Note: the PDK is modified. The flow below ran on ASAP7 with modified .lib files, in which the cells' delays, pin capacitances and power were randomly rescaled. The results are therefore not those of the original ASAP7. The other PDK files (.lef, .gds, wire RC) are unchanged.

### config.mk
export PLATFORM = asap7
export DESIGN_NAME = layer_61_mac
export DESIGN_NICKNAME = d
export VERILOG_FILES = /design/src/rtl/layer_61_pkg.sv /design/src/rtl/layer_61_sat.sv /design/src/rtl/layer_61_mac.sv
export SDC_FILE = /design/constraint.sdc
export NUM_CORES = 1
export LEC_CHECK = 0
export BUFFER_PORTS_ARGS = -buffer_cell BUFx2_ASAP7_75t_R
export CORE_UTILIZATION = 40
export CORNER = TC
export CTS_CLUSTER_DIAMETER = 20
export DETAILED_ROUTE_END_ITERATION = 12
export GPL_ROUTABILITY_DRIVEN = 0
export GPL_TIMING_DRIVEN = 0
export MAX_ROUTING_LAYER = M5
export SLEW_MARGIN = 5
export SYNTH_ARGS = -nofsm -noshare
export SYNTH_HDL_FRONTEND = slang
export SYNTH_SLANG_ARGS = --single-unit
export TC_NLDM_LIB_FILES = /design/modified/asap7sc7p5t_AO_RVT_TT_nldm_211120.lib /design/modified/asap7sc7p5t_INVBUF_RVT_TT_nldm_220122.lib /design/modified/asap7sc7p5t_OA_RVT_TT_nldm_211120.lib /design/modified/asap7sc7p5t_SIMPLE_RVT_TT_nldm_211120.lib /design/modified/asap7sc7p5t_SEQ_RVT_TT_nldm_220123.lib
### constraint.sdc
# times in ps, capacitances in fF
create_clock -name clk -period 1700 [get_ports clk]
set_input_delay 255 -clock clk [delete_from_list [all_inputs] [get_ports clk]]
set_output_delay 255 -clock clk [all_outputs]
set_load 0.5 [all_outputs]
### src/rtl/layer_61_pkg.sv
// layer_61_pkg: shared widths, weights, bias and FSM state type for the
// layer_61 output reduction MAC. Regenerated by the network generator; the
// RTL reads weights only through weight() and B.
package layer_61_pkg;

  localparam int unsigned ACT_W  = 16;
  localparam int unsigned WGT_W  = 10;
  localparam int unsigned ACC_W  = 29;
  localparam int unsigned PROD_W = ACT_W + WGT_W;
  localparam int unsigned PRE_W  = 28;
  localparam int unsigned N_TAPS = 6;
  localparam int unsigned IDX_W  = 3;

  typedef logic signed [ACT_W-1:0] act_t;

  // Output bias
  localparam act_t B = 16'sh0010;

  typedef enum logic [1:0] {
    ST_IDLE = 2'd0,
    ST_MAC  = 2'd1,
    ST_OUT  = 2'd2
  } state_e;

  // Per-tap weight lookup: +4, -2, +1, 0, -8, +3
  function automatic logic signed [WGT_W-1:0] weight(input logic [IDX_W-1:0] idx);
    case (idx)
      3'd0:    return 10'sh004;
      3'd1:    return 10'sh3FE;
      3'd2:    return 10'sh001;
      3'd3:    return 10'sh000;
      3'd4:    return 10'sh3F8;
      3'd5:    return 10'sh003;
      default: return '0;
    endcase
  endfunction

endpackage

### src/rtl/layer_61_sat.sv
// layer_61_sat: combinational 28->16 bit reduction of the pre-result.
// Macro LAYER_61_SAT_EN: defined -> clamp to [-32768, 32767];
// undefined -> two's-complement wrap (keep low 16 bits).
// Ports:
//   pre_i   : signed 28-bit shifted-and-biased sum
//   res_c_o : 16-bit reduced result (combinational)
module layer_61_sat
  import layer_61_pkg::*;
(
  input  logic signed [PRE_W-1:0] pre_i,
  output logic        [ACT_W-1:0] res_c_o
);

`ifdef LAYER_61_SAT_EN
  localparam logic signed [PRE_W-1:0] MAX_V = PRE_W'(32'sd32767);
  localparam logic signed [PRE_W-1:0] MIN_V = PRE_W'(-32'sd32768);

  // Clamp to the signed 16-bit range
  always_comb begin
    res_c_o = pre_i[ACT_W-1:0];
    if (pre_i > MAX_V) begin
      res_c_o = 16'h7FFF;
    end else if (pre_i < MIN_V) begin
      res_c_o = 16'h8000;
    end
  end
`else
  // Wrap: upper bits are intentionally discarded
  logic unused_hi;
  assign unused_hi = ^pre_i[PRE_W-1:ACT_W];
  assign res_c_o   = pre_i[ACT_W-1:0];
`endif

endmodule

### src/rtl/layer_61_mac.sv
// layer_61_mac: six-tap output reduction, out1 = (sum in_k*w_k) >>> SHIFT + B.
// One 16x10 multiplier is time-shared over six MAC cycles.
// Macro LAYER_61_SAT_EN selects saturating (defined) or wrapping output.
// Ports:
//   clk, rst_n          : clock, async active-low reset
//   in1..in6            : signed activations, captured on accept
//   in_valid / in_ready : input handshake
//   out1                : signed result
//   out_valid/out_ready : output handshake
module layer_61_mac
  import layer_61_pkg::*;
#(
  parameter int unsigned SHIFT = 2
) (
  input  logic             clk,
  input  logic             rst_n,
  input  logic [ACT_W-1:0] in1,
  input  logic [ACT_W-1:0] in2,
  input  logic [ACT_W-1:0] in3,
  input  logic [ACT_W-1:0] in4,
  input  logic [ACT_W-1:0] in5,
  input  logic [ACT_W-1:0] in6,
  input  logic             in_valid,
  output logic             in_ready,
  output logic [ACT_W-1:0] out1,
  output logic             out_valid,
  input  logic             out_ready
);

  state_e                    state_q, state_d;
  act_t [N_TAPS-1:0]         x_q, x_d;
  logic signed [ACC_W-1:0]   acc_q, acc_d;
  logic [IDX_W-1:0]          idx_q, idx_d;
  logic [ACT_W-1:0]          out1_q, out1_d;
  logic                      out_valid_q, out_valid_d;
  logic                      in_ready_q, in_ready_d;

  act_t                      x_sel_c;
  logic signed [WGT_W-1:0]   w_sel_c;
  logic signed [PROD_W-1:0]  prod_c;
  logic signed [ACC_W-1:0]   sum_c;
  logic signed [PRE_W-1:0]   shift_c;
  logic signed [PRE_W-1:0]   pre_c;
  logic [ACT_W-1:0]          res_c;

  // Operand select for the current tap
  always_comb begin
    x_sel_c = '0;
    for (int i = 0; i < int'(N_TAPS); i++) begin
      if (idx_q == IDX_W'(i)) begin
        x_sel_c = x_q[i];
      end
    end
  end

  assign w_sel_c = weight(idx_q);
  assign prod_c  = PROD_W'(x_sel_c) * PROD_W'(w_sel_c);
  assign sum_c   = acc_q + ACC_W'(prod_c);
  // Arithmetic shift floors toward -inf; |sum| fits well inside 28 bits
  assign shift_c = PRE_W'(sum_c >>> SHIFT);
  assign pre_c   = shift_c + PRE_W'(B);

  layer_61_sat u_sat (
    .pre_i   (pre_c),
    .res_c_o (res_c)
  );

  // State and datapath registers
  always_ff @(posedge clk or negedge rst_n) begin
    if (!rst_n) begin
      state_q     <= ST_IDLE;
      x_q         <= '0;
      acc_q       <= '0;
      idx_q       <= '0;
      out1_q      <= '0;
      out_valid_q <= 1'b0;
      in_ready_q  <= 1'b0;
    end else begin
      state_q     <= state_d;
      x_q         <= x_d;
      acc_q       <= acc_d;
      idx_q       <= idx_d;
      out1_q      <= out1_d;
      out_valid_q <= out_valid_d;
      in_ready_q  <= in_ready_d;
    end
  end

  // Next-state and register updates
  always_comb begin
    state_d     = state_q;
    x_d         = x_q;
    acc_d       = acc_q;
    idx_d       = idx_q;
    out1_d      = out1_q;
    out_valid_d = out_valid_q;
    in_ready_d  = in_ready_q;

    case (state_q)
      ST_IDLE: begin
        // in_ready rises one edge after reset release and stays up in IDLE
        in_ready_d = 1'b1;
        if (in_valid && in_ready_q) begin
          x_d        = {in6, in5, in4, in3, in2, in1};
          acc_d      = '0;
          idx_d      = '0;
          in_ready_d = 1'b0;
          state_d    = ST_MAC;
        end
      end
      ST_MAC: begin
        acc_d = sum_c;
        idx_d = idx_q + IDX_W'(1);
        // Last tap: result taken from the combinational sum, not acc_q
        if (idx_q == IDX_W'(N_TAPS - 1)) begin
          out1_d      = res_c;
          out_valid_d = 1'b1;
          state_d     = ST_OUT;
        end
      end
      ST_OUT: begin
        if (out_ready) begin
          out_valid_d = 1'b0;
          in_ready_d  = 1'b1;
          state_d     = ST_IDLE;
        end
      end
      default: begin
        state_d = ST_IDLE;
      end
    endcase
  end

  assign in_ready  = in_ready_q;
  assign out1      = out1_q;
  assign out_valid = out_valid_q;

endmodule

### asap7_excerpts/config.mk
# Excerpt of asap7/config.mk
# A value set with ?= is a default, which the design's own settings replace.
export DONT_USE_CELLS          = *x1p*_ASAP7* *xp*_ASAP7*
export DONT_USE_CELLS          += SDF* ICG*
export IO_PLACER_H             ?= M4
export IO_PLACER_V             ?= M5
export PLACE_DENSITY ?= 0.60
export MIN_ROUTING_LAYER       ?= M2
export MIN_CLK_ROUTING_LAYER   ?= M4
export MAX_ROUTING_LAYER       ?= M7
### asap7_excerpts/tech.lef
# Excerpt of asap7/lef/asap7_tech_1x_201209.lef
LAYER M2
  TYPE ROUTING ;
  DIRECTION HORIZONTAL ;
  WIDTH 0.018 ;
  PITCH 0.045 0.036 ;
END M2
LAYER M3
  TYPE ROUTING ;
  DIRECTION VERTICAL ;
  PITCH 0.036 ;
  WIDTH 0.018 ;
END M3
LAYER M4
  TYPE ROUTING ;
  DIRECTION HORIZONTAL ;
  PITCH 0.048 ;
  WIDTH 0.024 ;
END M4
LAYER M5
  TYPE ROUTING ;
  DIRECTION VERTICAL ;
  PITCH 0.048 ;
  WIDTH 0.024 ;
END M5
LAYER M6
  TYPE ROUTING ;
  DIRECTION HORIZONTAL ;
  PITCH 0.064 ;
  WIDTH 0.032 ;
END M6
LAYER M7
  TYPE ROUTING ;
  DIRECTION VERTICAL ;
  PITCH 0.064 ;
  WIDTH 0.032 ;
  TYPE ROUTING ;
  DIRECTION VERTICAL ;
END M7
# Excerpt of asap7/lef/asap7sc7p5t_28_R_1x_220121a.lef
SITE asap7sc7p5t
  CLASS CORE ;
  SIZE 0.054 BY 0.270 ;
END asap7sc7p5t
### asap7_excerpts/setRC.tcl
# Excerpt of asap7/setRC.tcl
# kohm/um and fF/um, for estimates until the routed wires are extracted.
set_layer_rc -layer M2 -resistance 4.62311E-02 -capacitance 1.84542E-01
set_layer_rc -layer M3 -resistance 3.63251E-02 -capacitance 1.53955E-01
set_layer_rc -layer M4 -resistance 2.03083E-02 -capacitance 1.89434E-01
set_layer_rc -layer M5 -resistance 1.93005E-02 -capacitance 1.71593E-01
set_layer_rc -layer M6 -resistance 1.18619E-02 -capacitance 1.76146E-01
set_layer_rc -layer M7 -resistance 1.25311E-02 -capacitance 1.47030E-01
set_wire_rc -signal -resistance 3.23151E-02 -capacitance 1.73323E-01
set_wire_rc -clock -resistance 5.13971E-02 -capacitance 1.44549E-01
### asap7_excerpts/modified/cells.lib
/* modified .lib: these are not the original PDK's values */
/* Excerpt of the modified library that the flow read. Cells: for some kinds of gate, the type with
   the most instances after synthesis of run 1. Some cells of the worst setup path after synthesis
   of run 1 are included. Some of that path's arcs have their delay table, with only the index
   points near the path's slews and loads. Where several tables fit an arc's edges, the slowest sets
   its delay; tables that set no delay on this path are left out. Further tables are examples, with
   their first few index points only. Units and nominal conditions, the same in each file, are given
   once. Everything else is left out. */
/* /design/modified/asap7sc7p5t_AO_RVT_TT_nldm_211120.lib (modified) */
library (asap7sc7p5t_AO_RVT_TT_nldm_211120) {
  delay_model : table_lookup;
  capacitive_load_unit (1,ff);
  leakage_power_unit : "1pW";
  time_unit : "1ps";
  voltage_unit : "1V";
  input_threshold_pct_fall : 50;
  input_threshold_pct_rise : 50;
  nom_voltage : 0.7;
  output_threshold_pct_fall : 50;
  output_threshold_pct_rise : 50;
  slew_lower_threshold_pct_fall : 10;
  slew_lower_threshold_pct_rise : 10;
  slew_upper_threshold_pct_fall : 90;
  slew_upper_threshold_pct_rise : 90;
  lu_table_template (delay_template_7x7_x1) {
    variable_1 : input_net_transition;
    variable_2 : total_output_net_capacitance;
  }
  cell (AO21x1_ASAP7_75t_R) {
    area : 0.08748;
    leakage_power () {
      value : 111.626;
    }
    pin (Y) {
      direction : output;
      function : "(A1 * A2) + (B)";
      timing () {
        related_pin : "A1";
        timing_sense : positive_unate;
        timing_type : combinational;
        cell_rise (delay_template_7x7_x1) {
          index_1 ("5, 10, 20");
          index_2 ("0.72, 1.44");
          values ( \
            "22.3819, 26.7749", \
            "23.8691, 28.26", \
            "26.6009, 30.9964" \
          );
        }
      }
    }
    pin (A1) {
      direction : input;
      capacitance : 0.417019;
      rise_capacitance : 0.417019;
      fall_capacitance : 0.410609;
    }
    pin (A2) {
      direction : input;
      capacitance : 0.427515;
      rise_capacitance : 0.427515;
      fall_capacitance : 0.427207;
    }
    pin (B) {
      direction : input;
      capacitance : 0.428053;
      rise_capacitance : 0.423382;
      fall_capacitance : 0.428053;
    }
  }
}
/* /design/modified/asap7sc7p5t_INVBUF_RVT_TT_nldm_220122.lib (modified) */
library (asap7sc7p5t_INVBUF_RVT_TT_nldm_211120) {
  lu_table_template (delay_template_7x7_x1) {
    variable_1 : input_net_transition;
    variable_2 : total_output_net_capacitance;
  }
  power_lut_template (power_template_7x7_x1) {
    variable_1 : input_transition_time;
    variable_2 : total_output_net_capacitance;
  }
  cell (BUFx2_ASAP7_75t_R) {
    area : 0.0729;
    leakage_power () {
      value : 126.876;
    }
    pin (Y) {
      direction : output;
      function : "A";
      timing () {
        related_pin : "A";
        timing_sense : positive_unate;
        timing_type : combinational;
        cell_fall (delay_template_7x7_x1) {
          index_1 ("5, 10, 20, 40");
          index_2 ("2.88, 5.76, 11.52");
          values ( \
            "32.0614, 39.9029, 54.3235", \
            "34.6048, 42.4473, 56.8685", \
            "39.9605, 47.7031, 62.2763", \
            "49.7982, 57.6715, 72.1509" \
          );
        }
      }
      internal_power () {
        related_pin : "A";
        rise_power (power_template_7x7_x1) {
          index_1 ("5, 10, 20");
          index_2 ("1.44, 2.88, 5.76");
          values ( \
            "0.145986, 0.152967, 0.159272", \
            "0.142924, 0.149326, 0.156465", \
            "0.136551, 0.140638, 0.145222" \
          );
        }
      }
    }
    pin (A) {
      direction : input;
      capacitance : 0.507565;
      rise_capacitance : 0.507565;
      fall_capacitance : 0.507518;
    }
  }
  cell (INVx1_ASAP7_75t_R) {
    area : 0.04374;
    leakage_power () {
      value : 62.4137;
    }
    pin (Y) {
      direction : output;
      function : "!A";
      timing () {
        related_pin : "A";
        timing_sense : negative_unate;
        timing_type : combinational;
        cell_fall (delay_template_7x7_x1) {
          index_1 ("40, 80");
          index_2 ("0.72, 1.44, 2.88, 5.76");
          values ( \
            "21.2304, 28.5162, 39.3331, 56.0784", \
            "27.772, 37.9486, 53.1146, 75.428" \
          );
        }
      }
    }
    pin (A) {
      direction : input;
      capacitance : 0.706718;
      rise_capacitance : 0.706718;
      fall_capacitance : 0.706398;
    }
  }
}
/* /design/modified/asap7sc7p5t_OA_RVT_TT_nldm_211120.lib (modified) */
library (asap7sc7p5t_OA_RVT_TT_nldm_211120) {
  lu_table_template (delay_template_7x7_x1) {
    variable_1 : input_net_transition;
    variable_2 : total_output_net_capacitance;
  }
  cell (OA22x2_ASAP7_75t_R) {
    area : 0.1458;
    pin (Y) {
      direction : output;
      function : "(A1 * B1) + (A1 * B2) + (A2 * B1) + (A2 * B2)";
      timing () {
        related_pin : "A2";
        timing_sense : positive_unate;
        timing_type : combinational;
        when : "(!A1 * B1 * !B2)";
        cell_fall (delay_template_7x7_x1) {
          index_1 ("20, 40, 80");
          index_2 ("1.44, 2.88");
          values ( \
            "46.7594, 52.5787", \
            "56.4584, 62.3293", \
            "70.9646, 77.1883" \
          );
        }
      }
    }
    pin (A1) {
      direction : input;
      capacitance : 0.530818;
      rise_capacitance : 0.52436;
      fall_capacitance : 0.530818;
    }
    pin (A2) {
      direction : input;
      capacitance : 0.568287;
      rise_capacitance : 0.568287;
      fall_capacitance : 0.567719;
    }
    pin (B1) {
      direction : input;
      capacitance : 0.485147;
      rise_capacitance : 0.48507;
      fall_capacitance : 0.485147;
    }
    pin (B2) {
      direction : input;
      capacitance : 0.538019;
      rise_capacitance : 0.538019;
      fall_capacitance : 0.531425;
    }
  }
  cell (OAI22x1_ASAP7_75t_R) {
    area : 0.1458;
    leakage_power () {
      value : 190.02;
    }
    pin (Y) {
      direction : output;
      function : "(!A1 * !A2) + (!B1 * !B2)";
    }
    pin (A1) {
      direction : input;
      capacitance : 1.03816;
      rise_capacitance : 1.02259;
      fall_capacitance : 1.03816;
    }
    pin (A2) {
      direction : input;
      capacitance : 1.17195;
      rise_capacitance : 1.17195;
      fall_capacitance : 1.1701;
    }
    pin (B1) {
      direction : input;
      capacitance : 0.949386;
      rise_capacitance : 0.947757;
      fall_capacitance : 0.949386;
    }
    pin (B2) {
      direction : input;
      capacitance : 1.08814;
      rise_capacitance : 1.08814;
      fall_capacitance : 1.07311;
    }
  }
}
/* /design/modified/asap7sc7p5t_SIMPLE_RVT_TT_nldm_211120.lib (modified) */
library (asap7sc7p5t_SIMPLE_RVT_TT_nldm_211120) {
  lu_table_template (delay_template_7x7_x1) {
    variable_1 : input_net_transition;
    variable_2 : total_output_net_capacitance;
  }
  power_lut_template (power_template_7x7_x1) {
    variable_1 : input_transition_time;
    variable_2 : total_output_net_capacitance;
  }
  cell (AND2x2_ASAP7_75t_R) {
    area : 0.08748;
    leakage_power () {
      value : 161.769;
    }
    pin (Y) {
      direction : output;
      function : "(A * B)";
      timing () {
        related_pin : "A";
        timing_sense : positive_unate;
        timing_type : combinational;
        cell_rise (delay_template_7x7_x1) {
          index_1 ("5, 10, 20");
          index_2 ("1.44, 2.88");
          values ( \
            "17.4632, 20.6834", \
            "18.5518, 21.7623", \
            "20.6265, 23.8314" \
          );
        }
      }
    }
    pin (A) {
      direction : input;
      capacitance : 0.401161;
      rise_capacitance : 0.401161;
      fall_capacitance : 0.390185;
    }
    pin (B) {
      direction : input;
      capacitance : 0.436847;
      rise_capacitance : 0.436601;
      fall_capacitance : 0.436847;
    }
  }
  cell (FAx1_ASAP7_75t_R) {
    area : 0.20412;
    leakage_power () {
      value : 318.284;
    }
    pin (CON) {
      direction : output;
      function : "(!A * !B) + (!A * !CI) + (!B * !CI)";
      internal_power () {
        related_pin : "CI";
        when : "(!A * B)";
        rise_power (power_template_7x7_x1) {
          index_1 ("5, 10, 20");
          index_2 ("0.72, 1.44, 2.88");
          values ( \
            "0.113756, 0.114198, 0.114616", \
            "0.112951, 0.11334, 0.113855", \
            "0.110496, 0.111675, 0.112405" \
          );
        }
      }
    }
    pin (SN) {
      direction : output;
      function : "(A * B * !CI) + (A * !B * CI) + (!A * B * CI) + (!A * !B * !CI)";
      timing () {
        related_pin : "A";
        timing_sense : non_unate;
        timing_type : combinational;
        cell_fall (delay_template_7x7_x1) {
          index_1 ("10, 20, 40");
          index_2 ("0.72, 1.44");
          values ( \
            "35.4193, 47.6761", \
            "37.9176, 50.2583", \
            "42.3825, 54.9326" \
          );
        }
      }
    }
    pin (A) {
      direction : input;
      capacitance : 1.62599;
      rise_capacitance : 1.62273;
      fall_capacitance : 1.62599;
    }
    pin (B) {
      direction : input;
      capacitance : 1.77707;
      rise_capacitance : 1.77632;
      fall_capacitance : 1.77707;
    }
    pin (CI) {
      direction : input;
      capacitance : 1.33007;
      rise_capacitance : 1.32815;
      fall_capacitance : 1.33007;
    }
  }
  cell (NAND2x1_ASAP7_75t_R) {
    area : 0.08748;
    leakage_power () {
      value : 74.8131;
    }
    pin (Y) {
      direction : output;
      function : "(!A) + (!B)";
      timing () {
        related_pin : "A";
        timing_sense : negative_unate;
        timing_type : combinational;
        cell_rise (delay_template_7x7_x1) {
          index_1 ("5, 10, 20");
          index_2 ("0.72, 1.44");
          values ( \
            "14.8393, 19.0781", \
            "17.2923, 21.6702", \
            "22.5235, 26.8189" \
          );
        }
      }
    }
    pin (A) {
      direction : input;
      capacitance : 0.831754;
      rise_capacitance : 0.831754;
      fall_capacitance : 0.801336;
    }
    pin (B) {
      direction : input;
      capacitance : 0.831878;
      rise_capacitance : 0.830628;
      fall_capacitance : 0.831878;
    }
  }
  cell (NOR2x1_ASAP7_75t_R) {
    area : 0.08748;
    leakage_power () {
      value : 78.7803;
    }
    pin (Y) {
      direction : output;
      function : "(!A * !B)";
      timing () {
        related_pin : "B";
        timing_sense : negative_unate;
        timing_type : combinational;
        cell_rise (delay_template_7x7_x1) {
          index_1 ("20, 40");
          index_2 ("1.44, 2.88, 5.76, 11.52, 23.04");
          values ( \
            "24.6873, 33.7319, 51.3189, 86.2207, 155.822", \
            "31.8457, 43.4625, 61.5378, 96.5295, 166.188" \
          );
        }
      }
    }
    pin (A) {
      direction : input;
      capacitance : 0.881197;
      rise_capacitance : 0.848094;
      fall_capacitance : 0.881197;
    }
    pin (B) {
      direction : input;
      capacitance : 0.895118;
      rise_capacitance : 0.895118;
      fall_capacitance : 0.892945;
    }
  }
  cell (OR2x2_ASAP7_75t_R) {
    area : 0.08748;
    leakage_power () {
      value : 148.684;
    }
    pin (Y) {
      direction : output;
      function : "(A) + (B)";
    }
    pin (A) {
      direction : input;
      capacitance : 0.385105;
      rise_capacitance : 0.376548;
      fall_capacitance : 0.385105;
    }
    pin (B) {
      direction : input;
      capacitance : 0.395781;
      rise_capacitance : 0.395781;
      fall_capacitance : 0.394865;
    }
  }
  cell (OR3x1_ASAP7_75t_R) {
    area : 0.08748;
    pin (Y) {
      direction : output;
      function : "(A) + (B) + (C)";
      timing () {
        related_pin : "C";
        timing_sense : positive_unate;
        timing_type : combinational;
        cell_fall (delay_template_7x7_x1) {
          index_1 ("20, 40");
          index_2 ("1.44, 2.88");
          values ( \
            "53.8692, 63.0538", \
            "59.6403, 68.8885" \
          );
        }
      }
    }
    pin (A) {
      direction : input;
      capacitance : 0.449547;
      rise_capacitance : 0.449547;
      fall_capacitance : 0.447953;
    }
    pin (B) {
      direction : input;
      capacitance : 0.420327;
      rise_capacitance : 0.411725;
      fall_capacitance : 0.420327;
    }
    pin (C) {
      direction : input;
      capacitance : 0.420544;
      rise_capacitance : 0.411139;
      fall_capacitance : 0.420544;
    }
  }
  cell (TIEHIx1_ASAP7_75t_R) {
    area : 0.04374;
    leakage_power () {
      value : 1.02589;
    }
    pin (H) {
      direction : output;
      function : "1";
    }
  }
  cell (XNOR2x2_ASAP7_75t_R) {
    area : 0.16038;
    leakage_power () {
      value : 201.056;
    }
    pin (Y) {
      direction : output;
      function : "(A * B) + (!A * !B)";
    }
    pin (A) {
      direction : input;
      capacitance : 0.885116;
      rise_capacitance : 0.881238;
      fall_capacitance : 0.885116;
    }
    pin (B) {
      direction : input;
      capacitance : 0.855717;
      rise_capacitance : 0.855717;
      fall_capacitance : 0.760551;
    }
  }
  cell (XOR2x1_ASAP7_75t_R) {
    area : 0.17496;
    pin (Y) {
      direction : output;
      function : "(A * !B) + (!A * B)";
      timing () {
        related_pin : "B";
        timing_sense : positive_unate;
        timing_type : combinational;
        when : "!A";
        cell_fall (delay_template_7x7_x1) {
          index_1 ("10, 20, 40, 80");
          index_2 ("0.72, 1.44, 2.88");
          values ( \
            "34.0506, 36.9679, 41.762", \
            "38.6803, 41.6209, 46.4726", \
            "47.277, 50.3217, 55.0682", \
            "60.0062, 63.1108, 68.2034" \
          );
        }
      }
    }
    pin (A) {
      direction : input;
      capacitance : 1.38229;
      rise_capacitance : 1.38229;
      fall_capacitance : 1.36753;
    }
    pin (B) {
      direction : input;
      capacitance : 1.38555;
      rise_capacitance : 1.38555;
      fall_capacitance : 1.34753;
    }
  }
}
/* /design/modified/asap7sc7p5t_SEQ_RVT_TT_nldm_220123.lib (modified) */
library (asap7sc7p5t_SEQ_RVT_TT_nldm_220123) {
  lu_table_template (delay_template_7x7) {
    variable_1 : input_net_transition;
    variable_2 : total_output_net_capacitance;
  }
  power_lut_template (passive_power_template_7x1) {
    variable_1 : input_transition_time;
  }
  cell (DFFASRHQNx1_ASAP7_75t_R) {
    area : 0.37908;
    leakage_power () {
      value : 438.604;
    }
    pin (QN) {
      direction : output;
      function : "IQN";
      timing () {
        related_pin : "CLK";
        timing_sense : non_unate;
        timing_type : rising_edge;
        cell_fall (delay_template_7x7) {
          index_1 ("5, 10");
          index_2 ("1.44, 2.88, 5.76");
          values ( \
            "61.0397, 70.5769, 84.6776", \
            "62.8508, 72.3927, 86.4932" \
          );
        }
      }
    }
    pin (CLK) {
      direction : input;
      capacitance : 0.495302;
      rise_capacitance : 0.495302;
      fall_capacitance : 0.493373;
      internal_power () {
        when : "(!D * !RESETN * !SETN * !QN)";
        rise_power (passive_power_template_7x1) {
          index_1 ("5, 10");
          values ( \
            "0.19492, 0.192799" \
          );
        }
      }
    }
    pin (D) {
      direction : input;
      capacitance : 0.600997;
      rise_capacitance : 0.600997;
      fall_capacitance : 0.597868;
    }
    pin (RESETN) {
      direction : input;
      capacitance : 0.791575;
      rise_capacitance : 0.791575;
      fall_capacitance : 0.788937;
    }
    pin (SETN) {
      direction : input;
      capacitance : 1.15501;
      rise_capacitance : 1.15265;
      fall_capacitance : 1.15501;
    }
    ff (IQN,IQNN) {
      clear : "!SETN";
      clocked_on : "CLK";
      next_state : "!D";
      preset : "!RESETN";
    }
  }
}
# results with the modified .lib
Cells and area after synthesis of run 1, for the excerpt's cell types.
Instances and area: BUFx2 (count 164, area 11.956 um^2); INVx1 (count 160, area 6.998 um^2); DFFASRHQNx1 (count 137, area 51.934 um^2); AO21x1 (count 124, area 10.848 um^2); NOR2x1 (count 106, area 9.273 um^2); FAx1 (count 95, area 19.391 um^2); AND2x2 (count 74, area 6.474 um^2); XNOR2x2 (count 56, area 8.981 um^2); NAND2x1 (count 46, area 4.024 um^2); OAI22x1 (count 31, area 4.520 um^2); OA22x2 (count 21, area 3.062 um^2); OR2x2 (count 18, area 1.575 um^2); OR3x1 (count 17, area 1.487 um^2); XOR2x1 (count 3, area 0.525 um^2); TIEHIx1 (count 1, area 0.044 um^2); types not in the excerpt (24) (count 161, area 20.310 um^2); all cells (count 1214, area 161.401 um^2).

Worst setup path after synthesis of run 1, arc by arc. No wires, ideal clock.

Path type: flip-flop to flip-flop. Clock arrival at the launching flip-flop: 0.0 ps.

Arcs: DFFASRHQNx1 (pins CLK to QN, edges rise to fall, input slew 0.0 ps, fanout 6, load 3.93 fF, arc delay 73.9 ps); BUFx6f (pins A to Y, edges fall to fall, input slew 47.1 ps, fanout 10, load 6.17 fF, arc delay 46.8 ps); OR3x1 (pins B to Y, edges fall to fall, input slew 19.5 ps, fanout 1, load 0.51 fF, arc delay 46.2 ps); BUFx2 (pins A to Y, edges fall to fall, input slew 18.3 ps, fanout 9, load 5.76 fF, arc delay 46.8 ps); OA22x2 (pins A2 to Y, edges fall to fall, input slew 35.4 ps, fanout 3, load 1.53 fF, arc delay 54.6 ps); OA211x2 (pins B to Y, edges fall to fall, input slew 20.1 ps, fanout 1, load 0.55 fF, arc delay 60.3 ps); OA21x2 (pins B to Y, edges fall to fall, input slew 20.0 ps, fanout 1, load 0.51 fF, arc delay 32.6 ps); BUFx2 (pins A to Y, edges fall to fall, input slew 13.7 ps, fanout 7, load 5.43 fF, arc delay 43.5 ps); NOR2x1 (pins B to Y, edges fall to rise, input slew 33.7 ps, fanout 7, load 9.71 fF, arc delay 82.3 ps); XNOR2x2 (pins A to Y, edges rise to fall, input slew 138.8 ps, fanout 3, load 2.54 fF, arc delay 85.8 ps); NOR2x1 (pins B to Y, edges fall to rise, input slew 26.2 ps, fanout 1, load 1.62 fF, arc delay 28.1 ps); FAx1 (pins A to SN, edges rise to fall, input slew 35.3 ps, fanout 1, load 0.71 fF, arc delay 41.1 ps); (+5 left out); INVx1 (pins A to Y, edges rise to fall, input slew 45.5 ps, fanout 1, load 1.78 fF, arc delay 32.5 ps); FAx1 (pins B to CON, edges fall to rise, input slew 36.0 ps, fanout 2, load 1.88 fF, arc delay 35.6 ps); XNOR2x2 (pins A to Y, edges rise to fall, input slew 49.4 ps, fanout 1, load 0.76 fF, arc delay 62.4 ps); XNOR2x2 (pins B to Y, edges fall to fall, input slew 15.1 ps, fanout 3, load 2.18 fF, arc delay 44.2 ps); OR2x2 (pins B to Y, edges fall to fall, input slew 21.4 ps, fanout 4, load 2.10 fF, arc delay 45.4 ps); OR3x1 (pins C to Y, edges fall to fall, input slew 22.4 ps, fanout 3, load 2.22 fF, arc delay 59.6 ps); OR3x1 (pins C to Y, edges fall to fall, input slew 34.0 ps, fanout 4, load 2.61 fF, arc delay 65.4 ps); OR3x1 (pins C to Y, edges fall to fall, input slew 38.4 ps, fanout 3, load 1.72 fF, arc delay 61.0 ps); OR2x2 (pins B to Y, edges fall to fall, input slew 29.4 ps, fanout 3, load 2.22 fF, arc delay 49.6 ps); OR3x1 (pins C to Y, edges fall to fall, input slew 22.0 ps, fanout 2, load 1.80 fF, arc delay 56.7 ps); XOR2x1 (pins B to Y, edges fall to fall, input slew 29.9 ps, fanout 1, load 0.57 fF, arc delay 42.3 ps); OA21x2 (pins A2 to Y, edges fall to fall, input slew 21.2 ps, fanout 1, load 0.60 fF, arc delay 42.6 ps).

Arrival: 1385.7 ps. Data required time: 1691.3 ps. Slack: 305.7 ps.

# results with the modified .lib
==> results by group, run 1 <==
Drt
  • Wire length on M4: between 200 and 300 um
  • Final wirelength: ~3.6 mm
  • DR top layer: M5
  • Via Count: 10600
  • Drt first pass iters: 4
  • WL M2: 1.40 mm
  • Post-DRT Antenna Nets: 0
  • 1st-iter DRT viols: between 200 and 300
  • Routed WL per cell: ~2.2 um
  • M3 WL: 1.82 mm
  • DRC viols: 0
  • Vias/cell: 6.44

Yosys
  • Synthesized flop and latch total: around 140
  • Most common cell in the synthesized netlist: BUFx2
  • Mapped Area: 161 um^2
  • Post-synthesis cell count: between 1000 and 1500
  • Top post-synthesis cells by count: BUFx2 (164), INVx1 (160), DFFASRHQNx1 (137)
  • Synth warn: 1
  • Synth unique cells: 39
  • Main flop type after synthesis: DFFASRHQNx1
  • Yosys top cell area share: 32.2%
  • Synth area leaders: DFFASRHQNx1 (32%), FAx1 (12%), BUFx2 (7.4%)
  • Mapped Avg Cell Area: 0.133 um^2
  • Sequential-to-total area share from yosys stat: 32.2%
  • Post-synth ARST share: 100%
  • Cell taking the most area after synthesis: DFFASRHQNx1

Worst setup path
  • Worst path buffer plus inverter count: 5
  • Crit path launch type: flop
  • CP top delay family: simple AND/OR/NAND/NOR gates
  • Setup crit end kind: flop
  • Crit Path Max Fanout: 10
  • Setup CP Type: reg2reg
  • Slowest stage cell, crit path: DFFASRHQNx1
  • Crit-path max cell delay: 88 ps
  • CP required: 1827 ps
  • Arr. time, crit path: between 1500 and 2000 ps

CTS
  • CTS hold repair buffers: 0
  • H-tree level count: 4
  • CTS Buf Count: 17
  • Post-cts sizing count: 0
  • Worst-path clk slew: roughly 25 ps
  • Root Buffer: BUFx4
  • Post CTS Setup Buffer Count: 0
  • CTS Buffer Depth: 2
  • CTS tree: built
  • TritonCTS Sinks: about 140
  • Clock latency on the worst-skew pair: between 100 and 150 ps

STA
  • Setup tns final: 0 ps
  • Worst slew margin: between 40% and 50%
  • RSZ-0062 raised after global routing: no
  • Worst-margin pin slew: 165 ps
  • Fin. Hold Viols: 0
  • Worst Skew: 9.84 ps
  • Setup violations, final: 0
  • Slew Viols, Final: 0
  • Period utilization: 89.3%
  • Setup WS post-layout: 182 ps
  • Final Critical Period: 1518 ps
  • Achievable clock frequency: 0.659 GHz

Place
  • Dpl hpwl: 2.98 mm
  • Port Buffer Count: 117
  • Cell Count Post-Placement: 1617
  • DP Worst Slack: 188 ps

Floorplan
  • Die Span X: 22.1 um
  • Ports: 118
  • Die area: 488 um^2
  • Core area: 400 um^2
  • Row cnt: 74
  • Height of the die: between 20 and 25 um
  • Initial Util: 40.3%

Finish
  • Layout Nets: 1683
  • Area grow syn2layout: 15.1%
  • Diodes inserted: 0
  • Post-layout util: 46.4%
  • Fin cells: 1648
  • Layout cell share with drive strength beyond 1: 38.8%

GRT
  • Total GRT Usage: between 10% and 20%
  • Vias in the first global route: 10300
  • Largest net degree at the start of global routing: 55
  • Gr ovfl total: 0
  • Global-route wire length before repair: between 5 and 6 mm

Hold path
  • Hold crit path type: reg2reg

Status
  • Status: completed

Flow run
  • Max Cap Viol: 0
kinds of logic after synthesis:
family	after synthesis	share of synthesized area (%)
flops	137	32.2
compound gates	247	16.9
simple gates	289	15.8
other cells	1	0.0271
xor+xnor	91	9.13
fa+ha+maj	112	13.4
buf+inv	337	12.6
path summary, 6_finish.rpt:
| path | start | to | slack (ps) | cells after the start |
|---|---|---|---|---|
| max | idx_q[1] | out1[15] | 182 | 27 |
| min | out_valid | out_valid | 68 | 1 |
| max reg2reg | idx_q[1] | out1[15] | 182 | 27 |
| min reg2reg | out_valid | out_valid | 68 | 1 |
| max in group asynchronous | rst_n | x_q[73] | 1418 | 2 |
| min in group asynchronous | rst_n | out1[6] | 130 | 1 |
cell type report:
type                       instances  area (um^2)
multi-input combinational        739         89.1
tap                              148         4.32
timing repair buffer             119         9.51
buffer                           175         13.2
clock inverter                     9        0.744
clock buffer                      22         3.91
sequential                       137         51.9
fill                            2148          214
inverter                         162         7.14
tie                              137         5.99
cells in the final DEF, fill, tap and decap left out, types with 16 or more instances in the layout:
master / count
BUFx2: 281
INVx1: 160
DFFASRHQNx1: 137
TIEHIx1: 137
AO21x1: 124
NOR2x1: 106
FAx1: 95
AND2x2: 74
XNOR2x2: 56
NAND2x1: 46
OAI22x1: 31
XOR2x2: 25
OA21x2: 23
OA22x2: 21
AND3x1: 19
OR2x2: 18
OR3x1: 17
MAJx2: 17
BUFx10: 16
per-stage QoR:
stage	hold WS, ps	area [um^2]
3_3_place_gp	67.5	180
3_5_place_dp	68.3	181
4_1_cts	68.5	186
5_1_grt	70.2	186
2_1_floorplan	65.1	167
6_report	67.9	186
flip-flops by register name, summed over array words and instances, names as in the netlist:
register,flops
in_ready,1
x_q,96
out_valid,1
out1,16
idx_q,3
state_q,2
acc_q,18
per-layer routing:
| layer | up-vias | global-route usage [%] |
|---|---|---|
| M1 | 3926 | - |
| M2 | 6062 | 21.4 |
| M3 | 533 | 19.4 |
| M4 | 91 | 2.25 |
| M5 | 0 | 2.57 |
| M6 | 0 | - |
| M7 | - | - |
Power of run 1 is not shown: default switching activity piles up to over one toggle a cycle in this logic, so the estimate is an artifact.
==> run 2: changes to the inputs <==
--- a/config.mk
+++ b/config.mk
@@ -6,13 +6,15 @@
 export NUM_CORES = 1
 export LEC_CHECK = 0
 export BUFFER_PORTS_ARGS = -buffer_cell BUFx2_ASAP7_75t_R
-export CORE_UTILIZATION = 40
+export CORE_ASPECT_RATIO = 0.8
+export CORE_UTILIZATION = 58
 export CORNER = TC
 export CTS_CLUSTER_DIAMETER = 20
 export DETAILED_ROUTE_END_ITERATION = 12
 export GPL_ROUTABILITY_DRIVEN = 0
 export GPL_TIMING_DRIVEN = 0
 export MAX_ROUTING_LAYER = M5
+export PLACE_DENSITY = 0.8
 export SLEW_MARGIN = 5
 export SYNTH_ARGS = -nofsm -noshare
 export SYNTH_HDL_FRONTEND = slang
# results with the modified .lib
==> run 2 against run 1 <==
Against the previous run: sequential cell count unchanged; global-route usage up 3.2 points; clock skew is 0.17 ps lower; hold slack worse by 0.61 ps; non-clock buffer count increased by 1; largest cell class unchanged; fmax grew 0.15%.
==> results by group, run 2 (synthesized netlist as in run 1, its figures left out) <==
Hold path
  • Worst Hold Path EP: out_valid (unchanged)
  • Worst Hold Path Cells: 1 (unchanged)
  • Hold crit path type: reg2reg (unchanged)
  • Min-delay src: out_valid (unchanged)

GRT
  • Global-route wire length before repair: 5.23 mm (was 5.61 mm)
  • Total GRT Usage: 15.5% (was 12.2%)
  • Largest net degree at the start of global routing: 43 (was 55)
  • Gr ovfl total: 0 (unchanged)
  • Vias in the first global route: 10200 (was 10300)

Floorplan
  • Core area: 271 um^2 (was 400 um^2)
  • Row cnt: 54 (was 74)
  • Height of the die: 16.9 um (was 22.1 um)
  • Die Span X: 20.7 um (was 22.1 um)
  • Ports: 118 (unchanged)
  • Die area: 349 um^2 (was 488 um^2)
  • Initial Util: 59.6% (was 40.3%)

Worst setup path
  • R2R depth: 27 (unchanged)
  • Reg-to-reg endpoint: out1[15] (unchanged)
  • Arr. time, crit path: 1641 ps (was 1645 ps)
  • Worst reg2reg path startpoint: idx_q[0] (was idx_q[1])
  • Setup crit end kind: flop (unchanged)
  • Setup CP Type: reg2reg (unchanged)
  • Crit path launch type: flop (unchanged)
  • CP required: 1825 ps (was 1827 ps)
  • Crit Path Max Fanout: 10 (unchanged)
  • Setup slack, reg-to-reg: 184 ps (was 182 ps)

Finish
  • Fin cells: 1610 (was 1648)
  • Layout cell share with drive strength beyond 1: 38.9% (was 38.8%)
  • Layout Nets: 1684 (was 1683)
  • Most frequent cells in the layout: BUFx2 (280), INVx1 (160), DFFASRHQNx1 (137), TIEHIx1 (137), AO21x1 (124) (was BUFx2 (281), INVx1 (160), DFFASRHQNx1 (137), TIEHIx1 (137), AO21x1 (124))
  • Max reg flops: 96 (unchanged)
  • Reg with most FFs: x_q (unchanged)
  • Area grow syn2layout: 15.0% (was 15.1%)
  • Fillers: 1413 (was 2148)
  • Commonest non-fill, non-tap cell in the layout: BUFx2 (unchanged)
  • Diodes inserted: 0 (unchanged)

CTS
  • CTS tree: built (unchanged)
  • H-tree level count: 4 (unchanged)
  • Post-cts sizing count: 0 (unchanged)
  • Clock latency on the worst-skew pair: 136 ps (was 138 ps)
  • CTS Buffer Depth: 2 (unchanged)
  • Worst-path clk slew: 28 ps (was 25 ps)
  • CTS hold repair buffers: 0 (unchanged)
  • TritonCTS Sinks: 137 (unchanged)
  • Root Buffer: BUFx4 (unchanged)
  • CTS Buf Count: 17 (unchanged)
  • Post CTS Setup Buffer Count: 0 (unchanged)

Drt
  • Drt first pass iters: 4 (unchanged)
  • Via Count: 10900 (was 10600)
  • 1st-iter DRT viols: 271 (was 260)
  • Routed WL per cell: 2.04 um (was 2.19 um)
  • Final wirelength: 3.29 mm (was 3.60 mm)
  • DRC viols: 0 (unchanged)
  • Vias/cell: 6.75 (was 6.44)
  • Post-DRT Antenna Nets: 0 (unchanged)

STA
  • Slew Viols, Final: 0 (unchanged)
  • RSZ-0062 raised after global routing: no (unchanged)
  • Final Critical Period: 1516 ps (was 1518 ps)
  • Fin. Hold Viols: 0 (unchanged)
  • Period utilization: 89.2% (was 89.3%)
  • Achievable clock frequency: 0.660 GHz (was 0.659 GHz)
  • Worst slew margin: 47.2% (was 48.5%)
  • Worst-margin pin slew: 169 ps (was 165 ps)
  • Worst Skew: 9.67 ps (was 9.84 ps)
  • Setup tns final: 0 ps (unchanged)
  • Setup violations, final: 0 (unchanged)

Place
  • Dpl hpwl: 2.72 mm (was 2.98 mm)
  • Port Buffer Count: 117 (unchanged)
  • Cell Count Post-Placement: 1578 (was 1617)

Status
  • Status: completed (unchanged)

Flow run
  • Max Cap Viol: 0 (unchanged)
[run 2: how the worst max path moves through the flow]
stage,from,to,slack (ps)
after floorplan,idx_q[0],out1[15],306
after global placement,idx_q[0],out1[15],215
after detailed placement,idx_q[0],out1[15],198
after CTS,idx_q[0],out1[15],188
after global routing,idx_q[0],out1[15],133
final,idx_q[0],out1[15],184
[run 2: worst max-delay path, stage by stage, from the launching register on]
cell	delay, ps
DFFASRHQNx1	93
BUFx6f	54
OR3x1	49
BUFx2	53
OA22x2	63
OA211x2	62
OA21x2	33
BUFx2	48
NOR2x1	96
XNOR2x2	91
NOR2x1	31
FAx1	43
INVx1	27
FAx1	39
INVx1	31
FAx1	61
INVx1	37
FAx1	32
XNOR2x2	51
XNOR2x2	58
OR2x2	49
OR3x1	63
OR3x1	69
OR3x1	64
OR2x2	52
OR3x1	58
XOR2x1	43
OA21x2	43
[run 2: metrics by stage]
stage | area, um^2 | hold slack (ps) | util (%) | setup WS [ps]
after floorplan | 167 | 65.1 | - | 306
after global placement | 179 | 67.6 | 66.1 | 215
after detailed placement | 180 | 68.2 | 66.6 | 198
after CTS | 186 | 67.4 | 68.6 | 188
after global routing | 186 | 69.3 | 68.6 | 133
final | 186 | 67.3 | 68.6 | 184
[run 2: layout make-up]
class | instances | area [um^2] | share of cell area [%]
Buffer | 175 | 13.2 | 7.08
Clock buffer | 18 | 3.48 | 1.88
Clock inverter | 14 | 1.91 | 1.03
Inverter | 162 | 7.14 | 3.85
Multi-Input combinational cell | 739 | 89.1 | 48.0
Sequential cell | 137 | 51.9 | 28.0
Tap cell | 108 | 3.15 | 1.70
Tie cell | 137 | 5.99 | 3.23
Timing Repair Buffer | 120 | 9.80 | 5.28
[run 2: metal layers]
metal / wire length, um / part of all wire (%) / GRT usage (%) / vias up
M1: - / - / - / 3927
M2: 1160 / 35 / 28.7 / 6060
M3: 1600 / 49 / 23.4 / 778
M4: 439 / 13 / 3.61 / 104
M5: 93 / 2.8 / 2.41 / 0
M6: 0 / 0 / - / 0
M7: 0 / 0 / - / -
Power of run 2 is left out for the same reason.
